**src/rtl/mac_pkg.sv**
```systemverilog
// Shared definitions for the MAC_512 accumulator stage.
//   DATA_W   : product / accumulator width (two's complement)
//   acc_state_t : accumulator FSM states
//   SAT_POS / SAT_NEG : clamp values used when MAC_ACC_SATURATE_EN is defined
//   CLA_GRP  : lookahead group size of the adder cell
package mac_pkg;
  localparam int DATA_W  = 32;
  localparam int CLA_GRP = 4;

  typedef enum logic {
    ACCUM = 1'b0,
    DONE  = 1'b1
  } acc_state_t;

  localparam logic [DATA_W-1:0] SAT_POS = {1'b0, {(DATA_W-1){1'b1}}};
  localparam logic [DATA_W-1:0] SAT_NEG = {1'b1, {(DATA_W-1){1'b0}}};
endpackage

```
**src/rtl/mac_acc_adder.sv**
```systemverilog
// Combinational carry-lookahead adder (CLA32 cell) with signed overflow.
// 4-bit lookahead groups; group carries chain between groups.
// W must be a multiple of CLA_GRP.
// Ports:
//   a_i, b_i : signed operands
//   sum_o    : a_i + b_i modulo 2^W
//   ovf_o    : signed overflow (carry into MSB != carry out of MSB)
module mac_acc_adder
  import mac_pkg::*;
#(
  parameter int W = DATA_W
) (
  input  logic [W-1:0] a_i,
  input  logic [W-1:0] b_i,
  output logic [W-1:0] sum_o,
  output logic         ovf_o
);
  localparam int NGRP = W / CLA_GRP;

  logic [W-1:0] g, p;
  logic [W:0]   c;

  assign g    = a_i & b_i;
  assign p    = a_i ^ b_i;
  assign c[0] = 1'b0;

  for (genvar k = 0; k < NGRP; k++) begin : g_grp
    localparam int B = k * CLA_GRP;
    logic grp_g, grp_p;

    assign c[B+1] = g[B] | (p[B] & c[B]);
    assign c[B+2] = g[B+1] | (p[B+1] & g[B]) | (p[B+1] & p[B] & c[B]);
    assign c[B+3] = g[B+2] | (p[B+2] & g[B+1]) | (p[B+2] & p[B+1] & g[B])
                  | (p[B+2] & p[B+1] & p[B] & c[B]);
    assign grp_g  = g[B+3] | (p[B+3] & g[B+2]) | (p[B+3] & p[B+2] & g[B+1])
                  | (p[B+3] & p[B+2] & p[B+1] & g[B]);
    assign grp_p  = &p[B+3:B];
    assign c[B+4] = grp_g | (grp_p & c[B]);
  end

  assign sum_o = p ^ c[W-1:0];
  // Equivalent to "operands share sign and result sign differs".
  assign ovf_o = c[W] ^ c[W-1];
endmodule

```
**src/rtl/mac_accumulator.sv**
```systemverilog
// Accumulates exactly LEN signed products per vector and holds the sum on a
// valid/ready output until consumed. Downstream of the MAC_512 multiplier.
// Optional build macro: MAC_ACC_SATURATE_EN -- clamp acc on overflow instead
// of wrapping (ovf is flagged either way).
// Ports:
//   clk, rst_n          : clock, async active-low reset
//   clear               : sync abort of the current vector (blocks in_ready)
//   in_valid/in_ready/in_data     : product beat handshake
//   out_valid/out_ready/out_data  : vector sum handshake
//   out_ovf             : sticky overflow for the current vector
//   busy                : accumulating, at least one beat accepted
module mac_accumulator
  import mac_pkg::*;
#(
  parameter int LEN = 512
) (
  input  logic              clk,
  input  logic              rst_n,
  input  logic              clear,
  input  logic              in_valid,
  input  logic [DATA_W-1:0] in_data,
  output logic              in_ready,
  output logic              out_valid,
  output logic [DATA_W-1:0] out_data,
  output logic              out_ovf,
  input  logic              out_ready,
  output logic              busy
);
  localparam int CNT_W = $clog2(LEN + 1);

  acc_state_t        state_q, state_d;
  logic [DATA_W-1:0] acc_q, acc_d;
  logic [CNT_W-1:0]  cnt_q, cnt_d;
  logic              ovf_q, ovf_d;

  logic              beat_fire, out_fire, last_beat, add_ovf;
  logic [DATA_W-1:0] addend, sum, sum_sat;

  assign in_ready  = (state_q == ACCUM) & ~clear;
  assign out_valid = (state_q == DONE);
  assign out_data  = out_valid ? acc_q : '0;
  assign out_ovf   = ovf_q;
  assign busy      = (state_q == ACCUM) & (cnt_q != '0);

  assign beat_fire = in_valid & in_ready;
  assign out_fire  = out_valid & out_ready;
  assign last_beat = (cnt_q == CNT_W'(LEN - 1));

  // Gate the operand so an X on in_data outside a fire never reaches acc.
  assign addend = beat_fire ? in_data : '0;

  mac_acc_adder #(.W(DATA_W)) u_add (
    .a_i   (acc_q),
    .b_i   (addend),
    .sum_o (sum),
    .ovf_o (add_ovf)
  );

`ifdef MAC_ACC_SATURATE_EN
  // Overflow only occurs with same-sign operands, so acc's sign gives direction.
  assign sum_sat = add_ovf ? (acc_q[DATA_W-1] ? SAT_NEG : SAT_POS) : sum;
`else
  assign sum_sat = sum;
`endif

  always_comb begin
    state_d = state_q;
    acc_d   = acc_q;
    cnt_d   = cnt_q;
    ovf_d   = ovf_q;
    if (clear) begin
      state_d = ACCUM;
      acc_d   = '0;
      cnt_d   = '0;
      ovf_d   = 1'b0;
    end else begin
      case (state_q)
        ACCUM: begin
          if (beat_fire) begin
            acc_d = sum_sat;
            ovf_d = ovf_q | add_ovf;
            if (last_beat) begin
              cnt_d   = '0;
              state_d = DONE;
            end else begin
              cnt_d = cnt_q + 1'b1;
            end
          end
        end
        DONE: begin
          if (out_fire) begin
            acc_d   = '0;
            ovf_d   = 1'b0;
            state_d = ACCUM;
          end
        end
        default: state_d = ACCUM;
      endcase
    end
  end

  always_ff @(posedge clk or negedge rst_n) begin
    if (!rst_n) begin
      state_q <= ACCUM;
      acc_q   <= '0;
      cnt_q   <= '0;
      ovf_q   <= 1'b0;
    end else begin
      state_q <= state_d;
      acc_q   <= acc_d;
      cnt_q   <= cnt_d;
      ovf_q   <= ovf_d;
    end
  end
endmodule
```
**config.mk**
```make
export PLATFORM = asap7
export DESIGN_NAME = mac_accumulator
export DESIGN_NICKNAME = d
export VERILOG_FILES = /design/src/rtl/mac_pkg.sv /design/src/rtl/mac_acc_adder.sv /design/src/rtl/mac_accumulator.sv
export SDC_FILE = /design/constraint.sdc
export NUM_CORES = 1
export LEC_CHECK = 0
export ABC_AREA = 1
export BUFFER_PORTS_ARGS = -buffer_cell BUFx2_ASAP7_75t_R
export CORE_MARGIN = 2
export CORE_UTILIZATION = 55
export CORNER = TC
export CTS_CLUSTER_DIAMETER = 50
export DETAILED_ROUTE_END_ITERATION = 10
export HOLD_SLACK_MARGIN = 12.0
export PLACE_DENSITY = 0.79
export SLEW_MARGIN = 0
export SYNTH_ARGS = -nofsm -noshare
export SYNTH_HDL_FRONTEND = slang
export SYNTH_SLANG_ARGS = --single-unit
```
**constraint.sdc**
```tcl
# times in ps, capacitances in fF
create_clock -name clk -period 558 [get_ports clk]
set_clock_uncertainty 10 [all_clocks]
set_input_delay 0 -clock clk [delete_from_list [all_inputs] [get_ports clk]]
set_output_delay 0 -clock clk [all_outputs]
set_load 1 [all_outputs]
```
**asap7_excerpts/config.mk**
```make
# From asap7/config.mk (excerpt)
# The design's config.mk overrides what is set with ?=.
export DONT_USE_CELLS          = *x1p*_ASAP7* *xp*_ASAP7*
export DONT_USE_CELLS          += SDF* ICG*
export PLACE_DENSITY ?= 0.60
export MIN_ROUTING_LAYER       ?= M2
export MIN_CLK_ROUTING_LAYER   ?= M4
export MAX_ROUTING_LAYER       ?= M7
```
**asap7_excerpts/tech.lef**
```lef
# From asap7/lef/asap7_tech_1x_201209.lef (excerpt)
LAYER M1
  TYPE ROUTING ;
  DIRECTION VERTICAL ;
  PITCH 0.036 ;
  WIDTH 0.018 ;
END M1
LAYER M2
  TYPE ROUTING ;
  DIRECTION HORIZONTAL ;
  WIDTH 0.018 ;
  PITCH 0.045 0.036 ;
END M2
LAYER M3
  TYPE ROUTING ;
  DIRECTION VERTICAL ;
  PITCH 0.036 ;
  WIDTH 0.018 ;
END M3
LAYER M4
  TYPE ROUTING ;
  DIRECTION HORIZONTAL ;
  PITCH 0.048 ;
  WIDTH 0.024 ;
END M4
LAYER M5
  TYPE ROUTING ;
  DIRECTION VERTICAL ;
  PITCH 0.048 ;
  WIDTH 0.024 ;
END M5
LAYER M6
  TYPE ROUTING ;
  DIRECTION HORIZONTAL ;
  PITCH 0.064 ;
  WIDTH 0.032 ;
END M6
LAYER M7
  TYPE ROUTING ;
  DIRECTION VERTICAL ;
  PITCH 0.064 ;
  WIDTH 0.032 ;
  TYPE ROUTING ;
  DIRECTION VERTICAL ;
END M7
# From asap7/lef/asap7sc7p5t_28_R_1x_220121a.lef (excerpt)
SITE asap7sc7p5t
  CLASS CORE ;
  SIZE 0.054 BY 0.270 ;
END asap7sc7p5t
```
**asap7_excerpts/setRC.tcl**
```tcl
# From asap7/setRC.tcl (excerpt)
# Resistance in kohm and capacitance in fF, per um of wire. Final timing uses extracted values instead.
set_layer_rc -layer M2 -resistance 4.62311E-02 -capacitance 1.84542E-01
set_layer_rc -layer M3 -resistance 3.63251E-02 -capacitance 1.53955E-01
set_layer_rc -layer M4 -resistance 2.03083E-02 -capacitance 1.89434E-01
set_layer_rc -layer M5 -resistance 1.93005E-02 -capacitance 1.71593E-01
set_layer_rc -layer M6 -resistance 1.18619E-02 -capacitance 1.76146E-01
set_layer_rc -layer M7 -resistance 1.25311E-02 -capacitance 1.47030E-01
set_wire_rc -signal -resistance 3.23151E-02 -capacitance 1.73323E-01
set_wire_rc -clock -resistance 5.13971E-02 -capacitance 1.44549E-01
```
**asap7_excerpts/cells.lib**
```liberty
/* Parts of the Liberty data used for synthesis and timing (excerpt, values as in the source). It
   holds, for a selection of cell families, the type with the most instances after synthesis of run
   1. It also covers part of the worst setup path after synthesis of run 1. Delay tables are given
   for some arcs of that path, cut to the rows and columns near its slews and loads. Of an arc's
   conditions, only those that set its delay on the path are kept. Further tables are examples, with
   their first few index points only. Units and nominal conditions, the same in each file, are given
   once. Other cells, attributes and tables are omitted. */
/* asap7/lib/NLDM/asap7sc7p5t_AO_RVT_TT_nldm_211120.lib.gz */
library (asap7sc7p5t_AO_RVT_TT_nldm_211120) {
  delay_model : table_lookup;
  capacitive_load_unit (1,ff);
  leakage_power_unit : "1pW";
  time_unit : "1ps";
  voltage_unit : "1V";
  nom_temperature : 25;
  nom_voltage : 0.7;
  operating_conditions (PVT_0P7V_25C) {
    process : 1;
    temperature : 25;
    voltage : 0.7;
  }
  lu_table_template (delay_template_7x7_x1) {
    variable_1 : input_net_transition;
    variable_2 : total_output_net_capacitance;
  }
  cell (AO21x1_ASAP7_75t_R) {
    area : 0.08748;
    leakage_power () {
      value : 121.333;
    }
    pin (Y) {
      direction : output;
      function : "(A1 * A2) + (B)";
      max_capacitance : 46.08;
    }
    pin (A1) {
      direction : input;
      capacitance : 0.556025;
    }
    pin (A2) {
      direction : input;
      capacitance : 0.57002;
    }
    pin (B) {
      direction : input;
      capacitance : 0.570737;
    }
  }
  cell (AO32x1_ASAP7_75t_R) {
    area : 0.11664;
    pin (Y) {
      direction : output;
      function : "(A1 * A2 * A3) + (B1 * B2)";
      max_capacitance : 46.08;
      timing () {
        related_pin : "A2";
        timing_sense : positive_unate;
        timing_type : combinational;
        when : "(A1 * A3 * B1 * !B2)";
        cell_fall (delay_template_7x7_x1) {
          index_1 ("5, 10");
          index_2 ("0.72, 1.44");
          values ( \
            "27.9101, 31.3193", \
            "29.265, 32.6726" \
          );
        }
      }
    }
    pin (A1) {
      direction : input;
      capacitance : 0.502399;
    }
    pin (A2) {
      direction : input;
      capacitance : 0.416872;
    }
    pin (A3) {
      direction : input;
      capacitance : 0.465327;
    }
    pin (B1) {
      direction : input;
      capacitance : 0.443051;
    }
    pin (B2) {
      direction : input;
      capacitance : 0.401133;
    }
  }
}
/* asap7/lib/NLDM/asap7sc7p5t_INVBUF_RVT_TT_nldm_220122.lib.gz */
library (asap7sc7p5t_INVBUF_RVT_TT_nldm_211120) {
  lu_table_template (delay_template_7x7_x1) {
    variable_1 : input_net_transition;
    variable_2 : total_output_net_capacitance;
  }
  cell (BUFx12f_ASAP7_75t_R) {
    area : 0.26244;
    pin (Y) {
      direction : output;
      function : "A";
      max_capacitance : 368.64;
      timing () {
        related_pin : "A";
        timing_sense : positive_unate;
        timing_type : combinational;
        cell_fall (delay_template_7x7_x1) {
          index_1 ("20, 40");
          index_2 ("5.76, 11.52");
          values ( \
            "21.6225, 23.9807", \
            "27.5888, 30.0249" \
          );
        }
      }
    }
    pin (A) {
      direction : input;
      capacitance : 2.34288;
    }
  }
  cell (INVx1_ASAP7_75t_R) {
    area : 0.04374;
    leakage_power () {
      value : 51.1588;
    }
    pin (Y) {
      direction : output;
      function : "!A";
      max_capacitance : 46.08;
    }
    pin (A) {
      direction : input;
      capacitance : 0.619928;
    }
  }
  cell (INVx8_ASAP7_75t_R) {
    area : 0.1458;
    pin (Y) {
      direction : output;
      function : "!A";
      max_capacitance : 368.64;
      timing () {
        related_pin : "A";
        timing_sense : negative_unate;
        timing_type : combinational;
        cell_rise (delay_template_7x7_x1) {
          index_1 ("10, 20, 40");
          index_2 ("5.76, 11.52, 23.04");
          values ( \
            "8.65449, 11.6337, 17.5289", \
            "11.387, 15.2391, 21.3323", \
            "15.2626, 20.4394, 28.3252" \
          );
        }
      }
    }
    pin (A) {
      direction : input;
      capacitance : 4.61057;
    }
  }
}
/* asap7/lib/NLDM/asap7sc7p5t_SEQ_RVT_TT_nldm_220123.lib */
library (asap7sc7p5t_SEQ_RVT_TT_nldm_220123) {
  power_lut_template (passive_power_template_7x1) {
    variable_1 : input_transition_time;
  }
  cell (DFFASRHQNx1_ASAP7_75t_R) {
    area : 0.37908;
    leakage_power () {
      value : 288.555;
    }
    pin (QN) {
      direction : output;
      function : "IQN";
      max_capacitance : 46.08;
    }
    pin (CLK) {
      direction : input;
      capacitance : 0.462899;
      internal_power () {
        when : "(!D * !RESETN * !SETN * !QN)";
        rise_power (passive_power_template_7x1) {
          index_1 ("5, 10, 20");
          values ( \
            "0.267014, 0.264108, 0.259228" \
          );
        }
      }
    }
    pin (D) {
      direction : input;
      capacitance : 0.561679;
    }
    pin (RESETN) {
      direction : input;
      capacitance : 0.73979;
    }
    pin (SETN) {
      direction : input;
      capacitance : 1.07945;
    }
    ff (IQN,IQNN) {
      clear : "!SETN";
      clocked_on : "CLK";
      next_state : "!D";
      preset : "!RESETN";
    }
  }
}
/* asap7/lib/NLDM/asap7sc7p5t_SIMPLE_RVT_TT_nldm_211120.lib.gz */
library (asap7sc7p5t_SIMPLE_RVT_TT_nldm_211120) {
  lu_table_template (delay_template_7x7_x1) {
    variable_1 : input_net_transition;
    variable_2 : total_output_net_capacitance;
  }
  power_lut_template (power_template_7x7_x1) {
    variable_1 : input_transition_time;
    variable_2 : total_output_net_capacitance;
  }
  cell (FAx1_ASAP7_75t_R) {
    area : 0.20412;
    pin (CON) {
      direction : output;
      function : "(!A * !B) + (!A * !CI) + (!B * !CI)";
      max_capacitance : 46.08;
      timing () {
        related_pin : "B";
        timing_sense : negative_unate;
        timing_type : combinational;
        when : "(!A * CI)";
        cell_rise (delay_template_7x7_x1) {
          index_1 ("10, 20, 40, 80");
          index_2 ("1.44, 2.88, 5.76");
          values ( \
            "27.8644, 39.2851, 61.7625", \
            "31.0582, 42.4856, 65.0766", \
            "37.3889, 48.8179, 71.462", \
            "48.7859, 62.1696, 84.9943" \
          );
        }
      }
    }
    pin (SN) {
      direction : output;
      function : "(A * B * !CI) + (A * !B * CI) + (!A * B * CI) + (!A * !B * !CI)";
      max_capacitance : 46.08;
    }
    pin (A) {
      direction : input;
      capacitance : 1.82696;
    }
    pin (B) {
      direction : input;
      capacitance : 1.99671;
    }
    pin (CI) {
      direction : input;
      capacitance : 1.49446;
    }
  }
  cell (NAND2x1_ASAP7_75t_R) {
    area : 0.08748;
    leakage_power () {
      value : 91.2355;
    }
    pin (Y) {
      direction : output;
      function : "(!A) + (!B)";
      max_capacitance : 46.08;
    }
    pin (A) {
      direction : input;
      capacitance : 0.990183;
    }
    pin (B) {
      direction : input;
      capacitance : 0.990331;
    }
  }
  cell (NOR2x1_ASAP7_75t_R) {
    area : 0.08748;
    leakage_power () {
      value : 82.0628;
    }
    pin (Y) {
      direction : output;
      function : "(!A * !B)";
      max_capacitance : 46.08;
      timing () {
        related_pin : "A";
        timing_sense : negative_unate;
        timing_type : combinational;
        cell_fall (delay_template_7x7_x1) {
          index_1 ("10, 20, 40, 80");
          index_2 ("0.72, 1.44, 2.88, 5.76");
          values ( \
            "10.4794, 12.9493, 17.715, 27.2421", \
            "13.661, 16.4268, 21.2972, 30.6636", \
            "18.1092, 21.9899, 28.065, 37.7846", \
            "24.4864, 29.4085, 37.7984, 50.833" \
          );
        }
      }
      internal_power () {
        related_pin : "B";
        rise_power (power_template_7x7_x1) {
          index_1 ("5, 10, 20");
          index_2 ("0.72, 1.44, 2.88");
          values ( \
            "0.228081, 0.232551, 0.235763", \
            "0.22085, 0.227728, 0.229636", \
            "0.215885, 0.21955, 0.223622" \
          );
        }
      }
    }
    pin (A) {
      direction : input;
      capacitance : 1.00136;
    }
    pin (B) {
      direction : input;
      capacitance : 1.01718;
    }
  }
}
```
# == Use of the excerpt's cells after synthesis of run 1 ==
# synth_cell_usage
cell_type,count,total_area_um2
INVx1,96,4.199
NOR2x1,74,6.474
DFFASRHQNx1,44,16.680
NAND2x1,41,3.587
AO21x1,39,3.412
AO32x1,24,2.799
FAx1,4,0.816
BUFx12f,1,0.262
INVx8,1,0.146
types not in the excerpt (26),184,19.450
total,508,57.824

# == Worst setup path after synthesis of run 1, arc by arc ==
# OpenSTA, ideal clock, no wires.
# synth_path_start
path_type,reg-to-reg
launch_clock_arrival_ps,0.0
# synth_path_arcs
cell_type,pins,edges,in_slew_ps,fanout,load_fF,cell_delay_ps
DFFASRHQNx1,CLK -> QN,rise -> fall,0.0,1,2.34,62.1
BUFx12f,A -> Y,fall -> fall,34.3,7,10.72,28.0
INVx8,A -> Y,fall -> rise,12.5,6,7.96,10.6
NOR3x2,A -> Y,rise -> fall,12.6,5,4.71,17.1
BUFx6f,A -> Y,fall -> fall,27.2,10,10.63,28.9
AOI21x1,A2 -> Y,fall -> rise,17.1,2,1.58,17.0
NOR2x1,A -> Y,rise -> fall,22.8,3,2.41,20.6
NAND2x1,A -> Y,fall -> rise,23.9,2,1.92,22.0
NOR2x1,A -> Y,rise -> fall,26.2,1,1.11,16.7
AOI21x1,A1 -> Y,fall -> rise,16.9,3,3.57,24.2
OAI21x1,A2 -> Y,rise -> fall,38.7,2,1.58,17.2
AOI21x1,A2 -> Y,fall -> rise,19.7,3,2.46,21.1
OAI21x1,A2 -> Y,rise -> fall,29.2,3,3.51,21.6
FAx1,B -> CON,fall -> rise,29.0,2,1.49,34.3
OR2x2,A -> Y,rise -> rise,47.8,2,1.38,31.3
AOI21x1,A2 -> Y,rise -> fall,12.0,2,1.51,11.8
OR2x2,B -> Y,fall -> fall,16.7,1,0.41,23.8
AO32x1,A2 -> Y,fall -> fall,7.8,1,0.56,27.9
# synth_capture
arrival_time_ps,436.1
required_time_ps,539.3
path_slack_ps,103.2

==> impl_metrics.env, run 1 <==
export IMPL_run_status="completed"
export IMPL_yosys_cell_types_count=35
export IMPL_io_buffers=72
export IMPL_chipHeight_um=14.25
export IMPL_core_um2=101.4
export IMPL_cts_htree_levels=2
export IMPL_hold_ws_ps=11.66
export IMPL_root_buffer="BUFx2"
export IMPL_via_per_inst=6.413
export IMPL_cp_end_kind="flip-flop"
export IMPL_cp_required_ps=591
export IMPL_crit_path_frequent_cell="OAI21x1"
export IMPL_die_area_um2=203.1
export IMPL_die_w_um=14.25
export IMPL_row_count=37
export IMPL_syn2layout_area_growth_pct=25.95
export IMPL_grt_overflow=0
export IMPL_finalHoldViolations=0
export IMPL_nFillCells=555
export IMPL_cp_top_family="compound AO/OA/AOI/OAI gates"
export IMPL_min_path_type="in2reg"
export IMPL_ys_seq_area_share_pct=28.85
export IMPL_clk_insertion_delay_late_ps=57
export IMPL_maxCapViolCount=0
export IMPL_start_util_pct=57.02
export IMPL_yosysTopAreaCell="DFFASRHQNx1"
export IMPL_ys_ff_latch=44
export IMPL_num_vias=4970
export IMPL_drt_pass1_iterations=4
export IMPL_max_stage_delay_ps=92
export IMPL_clk_pin_slew_ps=42
export IMPL_path_class="reg2reg"
export IMPL_p_leak_nw=58.43
export IMPL_crit_fanout=16
export IMPL_seqCellArea_um2=16.68
export IMPL_cts_tree="built"
export IMPL_cp_data_arrival_time_ps=556
export IMPL_drtIter0Drc=87
export IMPL_grtUsageTotal_pct=7.503
export IMPL_cp_startpoint="out_valid$_DFF_PN0_"
export IMPL_max_slew_worst_pin_slew_ps=201.9
export IMPL_wl_um=1303
export IMPL_postRouteAntennaNets=0
export IMPL_min_period_ps=523.5
export IMPL_post_synth_cell_area_avg_um2=0.1138
export IMPL_ios=73
export IMPL_synth_area_top_cells="DFFASRHQNx1 29%, NOR2x1 11%, INVx1 7.3%"
export IMPL_gp_congestion=0.5503
export IMPL_cp_start_kind="flip-flop"
export IMPL_grt_pass1_vias=4668
export IMPL_multi_input_area_um2=35.18
export IMPL_slew_headroom_pct=36.91
export IMPL_crit_path_top_delay_cell="DFFASRHQNx1"
export IMPL_antenna_cells=0
export IMPL_yosys_area_top_type_share_pct=28.85
export IMPL_max_freq_ghz=1.910
export IMPL_slew_violations=0
export IMPL_grt_max_degree=45
export IMPL_ir_drop_uv=974.3
export IMPL_path_buf_inv=3
export IMPL_cts_sinks=44
export IMPL_tns_ps=0
export IMPL_cts_buffers=5
export IMPL_netlist_area_um2=57.82
export IMPL_ys_warn_count=1
export IMPL_drc=0
export IMPL_p_per_area_mw_per_mm2=2466
export IMPL_layout_worst_path_cycle_share_pct=93.82
export IMPL_grt_pass1_wl_um=2111
export IMPL_drive_gt1_share_pct=32.24
export IMPL_crit_path_cell_trace="INVx8 -> NOR3x2 -> NAND2x1 -> BUFx2 -> NOR2x1 -> AOI21x1 -> OAI21x1 -> AOI21x1 -> OAI21x1 -> AOI21x1 -> OAI21x1 -> AOI21x1 -> OAI21x1 -> AOI21x1 -> OAI21x1 -> BUFx2 -> OAI21x1"
export IMPL_wire_per_inst_um=1.681
export IMPL_num_nets_final=742
export IMPL_setup_viol=0
export IMPL_synthCells=508
export IMPL_post_cts_resized=0
export IMPL_min_from="in_data[20]"
export IMPL_post_dp_hpwl_um=942.4
export IMPL_rsz0062_at_grt="no"
export IMPL_rr_startpoint="out_valid$_DFF_PN0_"
export IMPL_cts_buffer_depth=2
[cells by family (layout without fill, tap and decap cells)]
logic type	Yosys count	after routing	synth area share, %
buf+inv	116	265	10.51
simple gates	206	207	33.06
flops	44	44	28.85
compound gates	131	131	24.41
xor+xnor	6	6	1.689
other cells	1	44	0.07564
fa+ha+maj	4	4	1.412
[power breakdown]
part	switching (W)	total, W	leakage (nW)	internal, W
clock network	0.0000304	0.0000515	0.819	0.0000211
registers	0.00000458	0.0000643	6.39	0.0000597
logic	0.0000357	0.0000638	51.2	0.0000280
[synthesized netlist by cell type (all sizes together)]
cell type and number:
INV 99, NOR2 75, DFFASRHQN 44, NAND2 43, AO21 39, AND3 27, AOI21 26, OAI21 26
AO32 24, AND2 23, BUF 17, OR2 13, OR3 13, OA21 10, NOR3 5, XOR2 5
FA 4, AND4 3, NAND3 3, AO22 2, OAI22 2, AND5 1, AO221 1, OA211 1
TIEHI 1, XNOR2 1
[final timing paths]
kind | depth (start not counted) | end | slack [ps]
worst max-delay path | 17 | acc_q[30]$_DFFE_PN0P_ | 35
worst max register to register | 17 | acc_q[30]$_DFFE_PN0P_ | 35
worst min register to register | 1 | out_ovf$_DFFE_PN0P_ | 49
worst min-delay path | 6 | acc_q[20]$_DFFE_PN0P_ | 12
min in group asynchronous | 4 | acc_q[27]$_DFFE_PN0P_ | 13
max in group asynchronous | 4 | acc_q[7]$_DFFE_PN0P_ | 482
[per-layer routing]
metal | global-route usage, % | up-vias | routed length, um
M6 | 0 | 0 | 0
M3 | 16.18 | 293 | 677
M2 | 15.94 | 2643 | 452
M7 | 0 | - | 0
M4 | 1.893 | 54 | 119
M5 | 2.188 | 0 | 53
M1 | - | 1980 | -
[worst min-delay path: stages]
cell and delay, ps:
BUFx2 15, BUFx2 19, AND3x1 21, FAx1 20, OR3x1 19, OAI21x1 8
[cell usage in the layout, fill, tap and decap left out, types with 23 or more instances in the layout]
cell and instances:
BUFx2 156, INVx1 96, NOR2x1 74, DFFASRHQNx1 44, TIEHIx1 44, NAND2x1 41
AO21x1 39, AND3x1 27, AOI21x1 26, OAI21x1 26, AO32x1 24, AND2x2 23
[flip-flops by register name, summed over array words and instances (netlist names)]
signal	count
acc_q	32
cnt_q	10
out_ovf	1
out_valid	1
[through the flow]
step | instance area (um^2) | setup slack, ps | cells | power, W | util, %
after detailed placement | 66.11 | 19.89 | 687 | 0.0001209 | 65.18
final | 72.83 | 34.51 | 775 | 0.0001796 | 71.81
after global placement | 66.11 | 32.97 | 687 | 0.0001201 | 65.18
after global routing | 72.83 | 9.797 | 775 | 0.0001869 | 71.81
after floorplan | 59.71 | 103.2 | 551 | 0.0001091 | -
after CTS | 72.58 | 7.266 | 773 | 0.0001795 | 71.56
[final cells by class]
class	instances	area share [%]
Inverter	99	6.126
Tie cell	44	2.643
Multi-Input combinational cell	348	48.31
Tap cell	74	2.963
Clock buffer	7	0.9810
Sequential cell	44	22.90
Timing Repair Buffer	159	16.08
[repair_timing]
action / 4_1_cts / 5_1_grt
hold endpoints to repair: 85 / 0
hold buffers: 79 / 0
setup buffers: 0 / 1
setup endpoints to repair: 0 / 8
Power figures use the tool's default switching activity.
==> run 2, diff against run 1 <==
MAX_ROUTING_LAYER = M5   (was not set)
==> impl_metrics.env, run 2 (synthesis gave the netlist of run 1 again) <==
export IMPL_run_status="completed"
export IMPL_grt_pass1_wl_um=2120
export IMPL_grt_overflow=0
export IMPL_clk_pin_slew_ps=41
export IMPL_cts_buffer_depth=2
export IMPL_crit_fanout=16
export IMPL_min_path_type="in2async"
export IMPL_final_cell_mix="157 x BUFx2, 96 x INVx1, 74 x NOR2x1"
export IMPL_ir_drop_uv=1116
export IMPL_wire_per_inst_um=1.686
export IMPL_dr_wl_m3_um=671
export IMPL_core_um2=101.4
export IMPL_place_area_um2=66.11
export IMPL_grt_max_degree=45
export IMPL_worst_slack_ps=27.81
export IMPL_num_nets_final=741
export IMPL_grt_pass1_vias=4791
export IMPL_multi_input_area_um2=35.18
export IMPL_cts_setup_buffers=0
export IMPL_routed_wl_m4_um=127
export IMPL_largest_register_ffs=32
export IMPL_cp_end_kind="flip-flop"
export IMPL_utilization_pct=71.65
export IMPL_cp_data_arrival_time_ps=563
export IMPL_die_area_um2=203.1
export IMPL_cp_required_ps=591
export IMPL_max_freq_ghz=1.886
export IMPL_cts_tree="built"
export IMPL_path_class="reg2reg"
export IMPL_r2r_end="acc_q[29]$_DFFE_PN0P_"
export IMPL_fin_area_um2=72.67
export IMPL_r2r_slack_ps=28
export IMPL_chipHeight_um=14.25
export IMPL_max_slew_worst_pin_slew_ps=208.5
export IMPL_post_dp_hpwl_um=959.8
export IMPL_rr_startpoint="out_valid$_DFF_PN0_"
export IMPL_setup_viol=0
export IMPL_tns_ps=0
export IMPL_cp_start_kind="flip-flop"
export IMPL_cts_buffers=5
export IMPL_cts_sinks=44
export IMPL_slew_violations=0
export IMPL_p_per_area_mw_per_mm2=2442
export IMPL_place_worst_setup_slack_ps=21.79
export IMPL_root_buffer="BUFx2"
export IMPL_antenna_cells=0
export IMPL_finalHoldViolations=0
export IMPL_grtUsageTotal_pct=9.858
export IMPL_wl_um=1305
export IMPL_post_cts_resized=0
export IMPL_gp_congestion=0.5978
export IMPL_clk_insertion_delay_late_ps=58
export IMPL_drt_pass1_iterations=4
export IMPL_rsz0062_at_grt="no"
export IMPL_postRouteAntennaNets=0
export IMPL_slew_headroom_pct=34.86
export IMPL_drc=0
export IMPL_regMostFlops="acc_q"
export IMPL_num_vias=4964
export IMPL_cts_htree_levels=2
export IMPL_p_leak_nw=58.20
export IMPL_maxCapViolCount=0
export IMPL_row_count=37
export IMPL_io_buffers=72
export IMPL_seqCellArea_um2=16.68
export IMPL_drive_gt1_share_pct=32.14
export IMPL_wl_m2_um=459
export IMPL_layout_worst_path_cycle_share_pct=95.02
export IMPL_via_per_inst=6.413
export IMPL_nFillCells=549
export IMPL_start_util_pct=57.02
export IMPL_drtIter0Drc=105
export IMPL_min_period_ps=530.2
export IMPL_ios=73
export IMPL_layout_commonest_cell="BUFx2"
export IMPL_die_w_um=14.25
export IMPL_syn2layout_area_growth_pct=25.67
export IMPL_reg_top3="acc_q x32, cnt_q x10"
export IMPL_power_w=0.0001774
export IMPL_r2r_worst_path_cells=17
## run 2: how the worst max path moves through the flow
stage                   startpoint  cells after the start                     to
6_report       out_valid$_DFF_PN0_                     17  acc_q[29]$_DFFE_PN0P_
3_5_place_dp   out_valid$_DFF_PN0_                     15  acc_q[31]$_DFFE_PN0P_
3_3_place_gp   out_valid$_DFF_PN0_                     15    out_ovf$_DFFE_PN0P_
4_1_cts        out_valid$_DFF_PN0_                     17  acc_q[29]$_DFFE_PN0P_
5_1_grt        out_valid$_DFF_PN0_                     17  acc_q[30]$_DFFE_PN0P_
2_1_floorplan  out_valid$_DFF_PN0_                     17  acc_q[23]$_DFFE_PN0P_
## run 2: per-stage QoR
| step | instances | hold WS (ps) |
|---|---|---|
| floorplan | 551 | -31.16 |
| global placement | 687 | 27.35 |
| detailed placement | 687 | 27.28 |
| CTS | 773 | 12.27 |
| global route | 774 | 13.45 |
| finish | 774 | 10.95 |
## run 2: report_power, final
group          switching [W]  internal, W
registers         0.00000460    0.0000597
clock network      0.0000310    0.0000184
logic              0.0000357    0.0000280
total              0.0000713     0.000106
## run 2: worst max-delay path, cell delays in order, from the launching register on
cell	delay (ps)
DFFASRHQNx1	99
INVx8	21
NOR3x2	47
NAND2x1	20
BUFx2	27
NOR2x1	15
AOI21x1	15
OAI21x1	23
AOI21x1	24
OAI21x1	21
AOI21x1	19
OAI21x1	28
AOI21x1	25
OAI21x1	39
AOI21x1	21
AND2x2	25
OAI21x1	11
BUFx2	19
## run 2: routing by layer
layer / vias to the layer above / part of all wire (%) / GRT usage [%]
M7: - / 0 / -
M6: 0 / 0 / -
M5: 0 / 3.6 / 2.014
M4: 45 / 9.7 / 2.101
M3: 297 / 51 / 16.66
M2: 2643 / 35 / 15.71
M1: 1979 / - / -
## run 2: repair_timing
| action | in CTS | in global routing |
|---|---|---|
| hold buffers | 79 | 0 |
| endpoints found under the setup margin | 0 | 6 |
| endpoints found under the hold margin | 84 | 0 |
## run 2: area by class of cell
| cell class | instances | area share (%) |
|---|---|---|
| tie | 44 | 2.648 |
| multi-input combinational | 348 | 48.41 |
| timing repair buffer | 158 | 15.99 |
| sequential | 44 | 22.95 |
| clock buffer | 7 | 0.8828 |
| tap | 74 | 2.970 |
| inverter | 99 | 6.140 |
==> run 3, diff against run 2 <==
ABC_AREA = not set   (was 1)
BUFFER_PORTS_ARGS = -buffer_cell BUFx4_ASAP7_75t_R   (was -buffer_cell BUFx2_ASAP7_75t_R)
PLACE_DENSITY = 0.78   (was 0.79)
==> impl_metrics.env, run 3 <==
export IMPL_run_status="completed"
export IMPL_post_synth_cell_area_avg_um2=0.1230
export IMPL_path_class="reg2reg"
export IMPL_chipHeight_um=15.13
export IMPL_cts_buffers=5
export IMPL_dr_wl_m3_um=834
export IMPL_async_flop_share_pct=100.0
export IMPL_ys_seq_area_share_pct=24.48
export IMPL_min_path_type="in2reg"
export IMPL_cp_required_ps=590
export IMPL_clk_insertion_delay_late_ps=61
export IMPL_cp_start_kind="flip-flop"
export IMPL_yosysTopAreaCell="DFFASRHQNx1"
export IMPL_yosysMostFrequentCell="AO21x1"
export IMPL_hold_path_cell_count=5
export IMPL_postRouteAntennaNets=0
export IMPL_cts_sinks=44
export IMPL_max_freq_ghz=1.809
export IMPL_synthFlopType="DFFASRHQNx1"
export IMPL_place_worst_setup_slack_ps=-3.795
export IMPL_clk_pin_slew_ps=29
export IMPL_syn2layout_area_growth_pct=24.22
export IMPL_slew_violations=0
export IMPL_r2r_worst_path_cells=17
export IMPL_num_nets_final=768
export IMPL_worst_hold_path_endpoint="out_ovf$_DFFE_PN0P_"
export IMPL_utilization_pct=70.79
export IMPL_wire_per_inst_um=2.021
export IMPL_start_util_pct=56.99
export IMPL_yosys_area_top_type_share_pct=24.48
export IMPL_yosys_top_cells_count="59 x AO21x1, 54 x INVx1, 44 x DFFASRHQNx1"
export IMPL_maxCapViolCount=0
export IMPL_grt_overflow=0
export IMPL_dp_cells=738
export IMPL_synthCells=554
export IMPL_routed_wl_m4_um=164
export IMPL_grt_max_degree=45
export IMPL_via_per_inst=7.217
export IMPL_p_leak_nw=75.74
export IMPL_r2r_slack_ps=5
export IMPL_dr_max_layer_used="M5"
export IMPL_r2r_end="acc_q[23]$_DFFE_PN0P_"
export IMPL_regMostFlops="acc_q"
export IMPL_min_from="out_ready"
export IMPL_min_period_ps=552.8
export IMPL_cts_tree="built"
export IMPL_fin_cells=808
export IMPL_largest_register_ffs=32
export IMPL_cts_htree_levels=2
export IMPL_root_buffer="BUFx4"
export IMPL_grt_pass1_wl_um=2591
export IMPL_row_count=40
export IMPL_die_area_um2=228.9
export IMPL_crit_fanout=7
export IMPL_num_vias=5831
export IMPL_grt_pass1_vias=5462
export IMPL_ir_drop_uv=2662
export IMPL_slew_headroom_pct=36.57
export IMPL_cts_buffer_depth=2
export IMPL_max_slew_worst_pin_slew_ps=203.0
export IMPL_wl_m2_um=583
export IMPL_netlist_area_um2=68.13
export IMPL_p_per_area_mw_per_mm2=4447
export IMPL_drtIter0Drc=185
export IMPL_drt_pass1_iterations=4
export IMPL_post_dp_hpwl_um=1174
export IMPL_layout_commonest_cell="BUFx4"
export IMPL_cp_startpoint="out_valid$_DFF_PN0_"
export IMPL_wl_um=1633
export IMPL_gp_congestion=0.6518
export IMPL_cp_end_kind="flip-flop"
export IMPL_final_cell_mix="77 x BUFx4, 59 x AO21x1, 54 x INVx1"
export IMPL_worst_slack_ps=5.154
export IMPL_finalHoldViolations=0
export IMPL_drc=0
export IMPL_reg_top3="acc_q x32, cnt_q x10"
export IMPL_layout_worst_path_cycle_share_pct=99.08
export IMPL_cp_data_arrival_time_ps=585
export IMPL_grtUsageTotal_pct=10.94
export IMPL_io_buffers=72
export IMPL_ys_ff_latch=44
export IMPL_rsz0062_at_grt="yes"
export IMPL_drive_gt1_share_pct=47.39
export IMPL_setup_viol=0
export IMPL_die_w_um=15.13
export IMPL_yosys_cell_types_count=43
export IMPL_rr_startpoint="out_valid$_DFF_PN0_"
export IMPL_ios=73
export IMPL_ys_warn_count=1
export IMPL_core_um2=119.6
export IMPL_antenna_cells=0
export IMPL_synth_area_top_cells="DFFASRHQNx1 24%, XNOR2x2 7.8%, AO21x1 7.6%"
run 3: cell types whose count changed after synthesis, sizes merged, moves of 19 or more:
cell	previous run	this run
INV	99	58
AO21	39	60
AOI21	26	6
NAND2	43	11
OA211	1	20
XNOR2	1	35
NOR2	75	43
BUF	17	37
run 3: area by class of cell:
cell class,count,area (um^2)
Sequential cell,44,16.68
Multi-Input combinational cell,415,45.69
Clock buffer,5,0.5103
Tie cell,44,1.925
Fill cell,669,34.92
Inverter,58,2.712
Timing Repair Buffer,159,14.51
Tap cell,80,2.333
Clock inverter,3,0.2770
run 3: where the power goes:
part	switching, W	internal (W)	total (W)
registers	0.0000250	0.0000919	0.000117
logic	0.0000952	0.000109	0.000204
clock network	0.0000363	0.0000193	0.0000556
total	0.000157	0.000220	0.000376
run 3: layer usage:
layer	track usage (%)	vias to the layer above
M1	-	2227
M2	18.84	3189
M3	17.75	367
M4	2.111	48
M5	1.860	0
M6	-	0
M7	-	-
run 3: critical path, stage by stage, from the launching register on:
cell	delay (ps)
DFFASRHQNx1	75
BUFx6f	30
INVx8	9
OR5x1	47
AND4x1	19
AO22x2	27
AO32x1	37
AO22x2	30
AO21x1	27
FAx1	30
INVx1	22
OA211x2	35
AO21x1	23
AO32x1	31
XOR2x2	28
OA21x2	25
NOR2x1	11
AO21x1	18
run 3: what timing repair did:
action | in CTS | in global routing
hold buffers | 53 | 0
pin swaps | 0 | 7
hold endpoints to repair | 86 | 0
resized for setup | 1 | 1
endpoints found under the setup margin | 1 | 1
cloned | 1 | 0
setup buffers | 4 | 4
run 3: worst max-delay path by stage:
stage,end,depth (start not counted)
CTS,acc_q[23]$_DFFE_PN0P_,17
finish,acc_q[23]$_DFFE_PN0P_,17
floorplan,acc_q[23]$_DFFE_PN0P_,19
global placement,acc_q[23]$_DFFE_PN0P_,17
detailed placement,acc_q[23]$_DFFE_PN0P_,17
global route,acc_q[23]$_DFFE_PN0P_,17
run 3: logic make-up after synthesis:
kind of cell / share of synthesized area, %
compound gates: 27.78
simple gates: 23.43
buf+inv: 8.538
xor+xnor: 11.81
flops: 24.48
fa+ha+maj: 3.895
other cells: 0.06420
run 3: metrics by stage:
stage               hold slack, ps  cell area (um^2)  total power [W]  setup TNS, ps
floorplan                   -31.16             70.14        0.0002808              0
detailed placement           16.56             79.04        0.0003141         -3.795
CTS                          12.26             84.17        0.0003751              0
finish                       14.18             84.64        0.0003764              0
global route                 12.91             84.64        0.0003902         -1.827
global placement             16.48             79.04        0.0003107              0
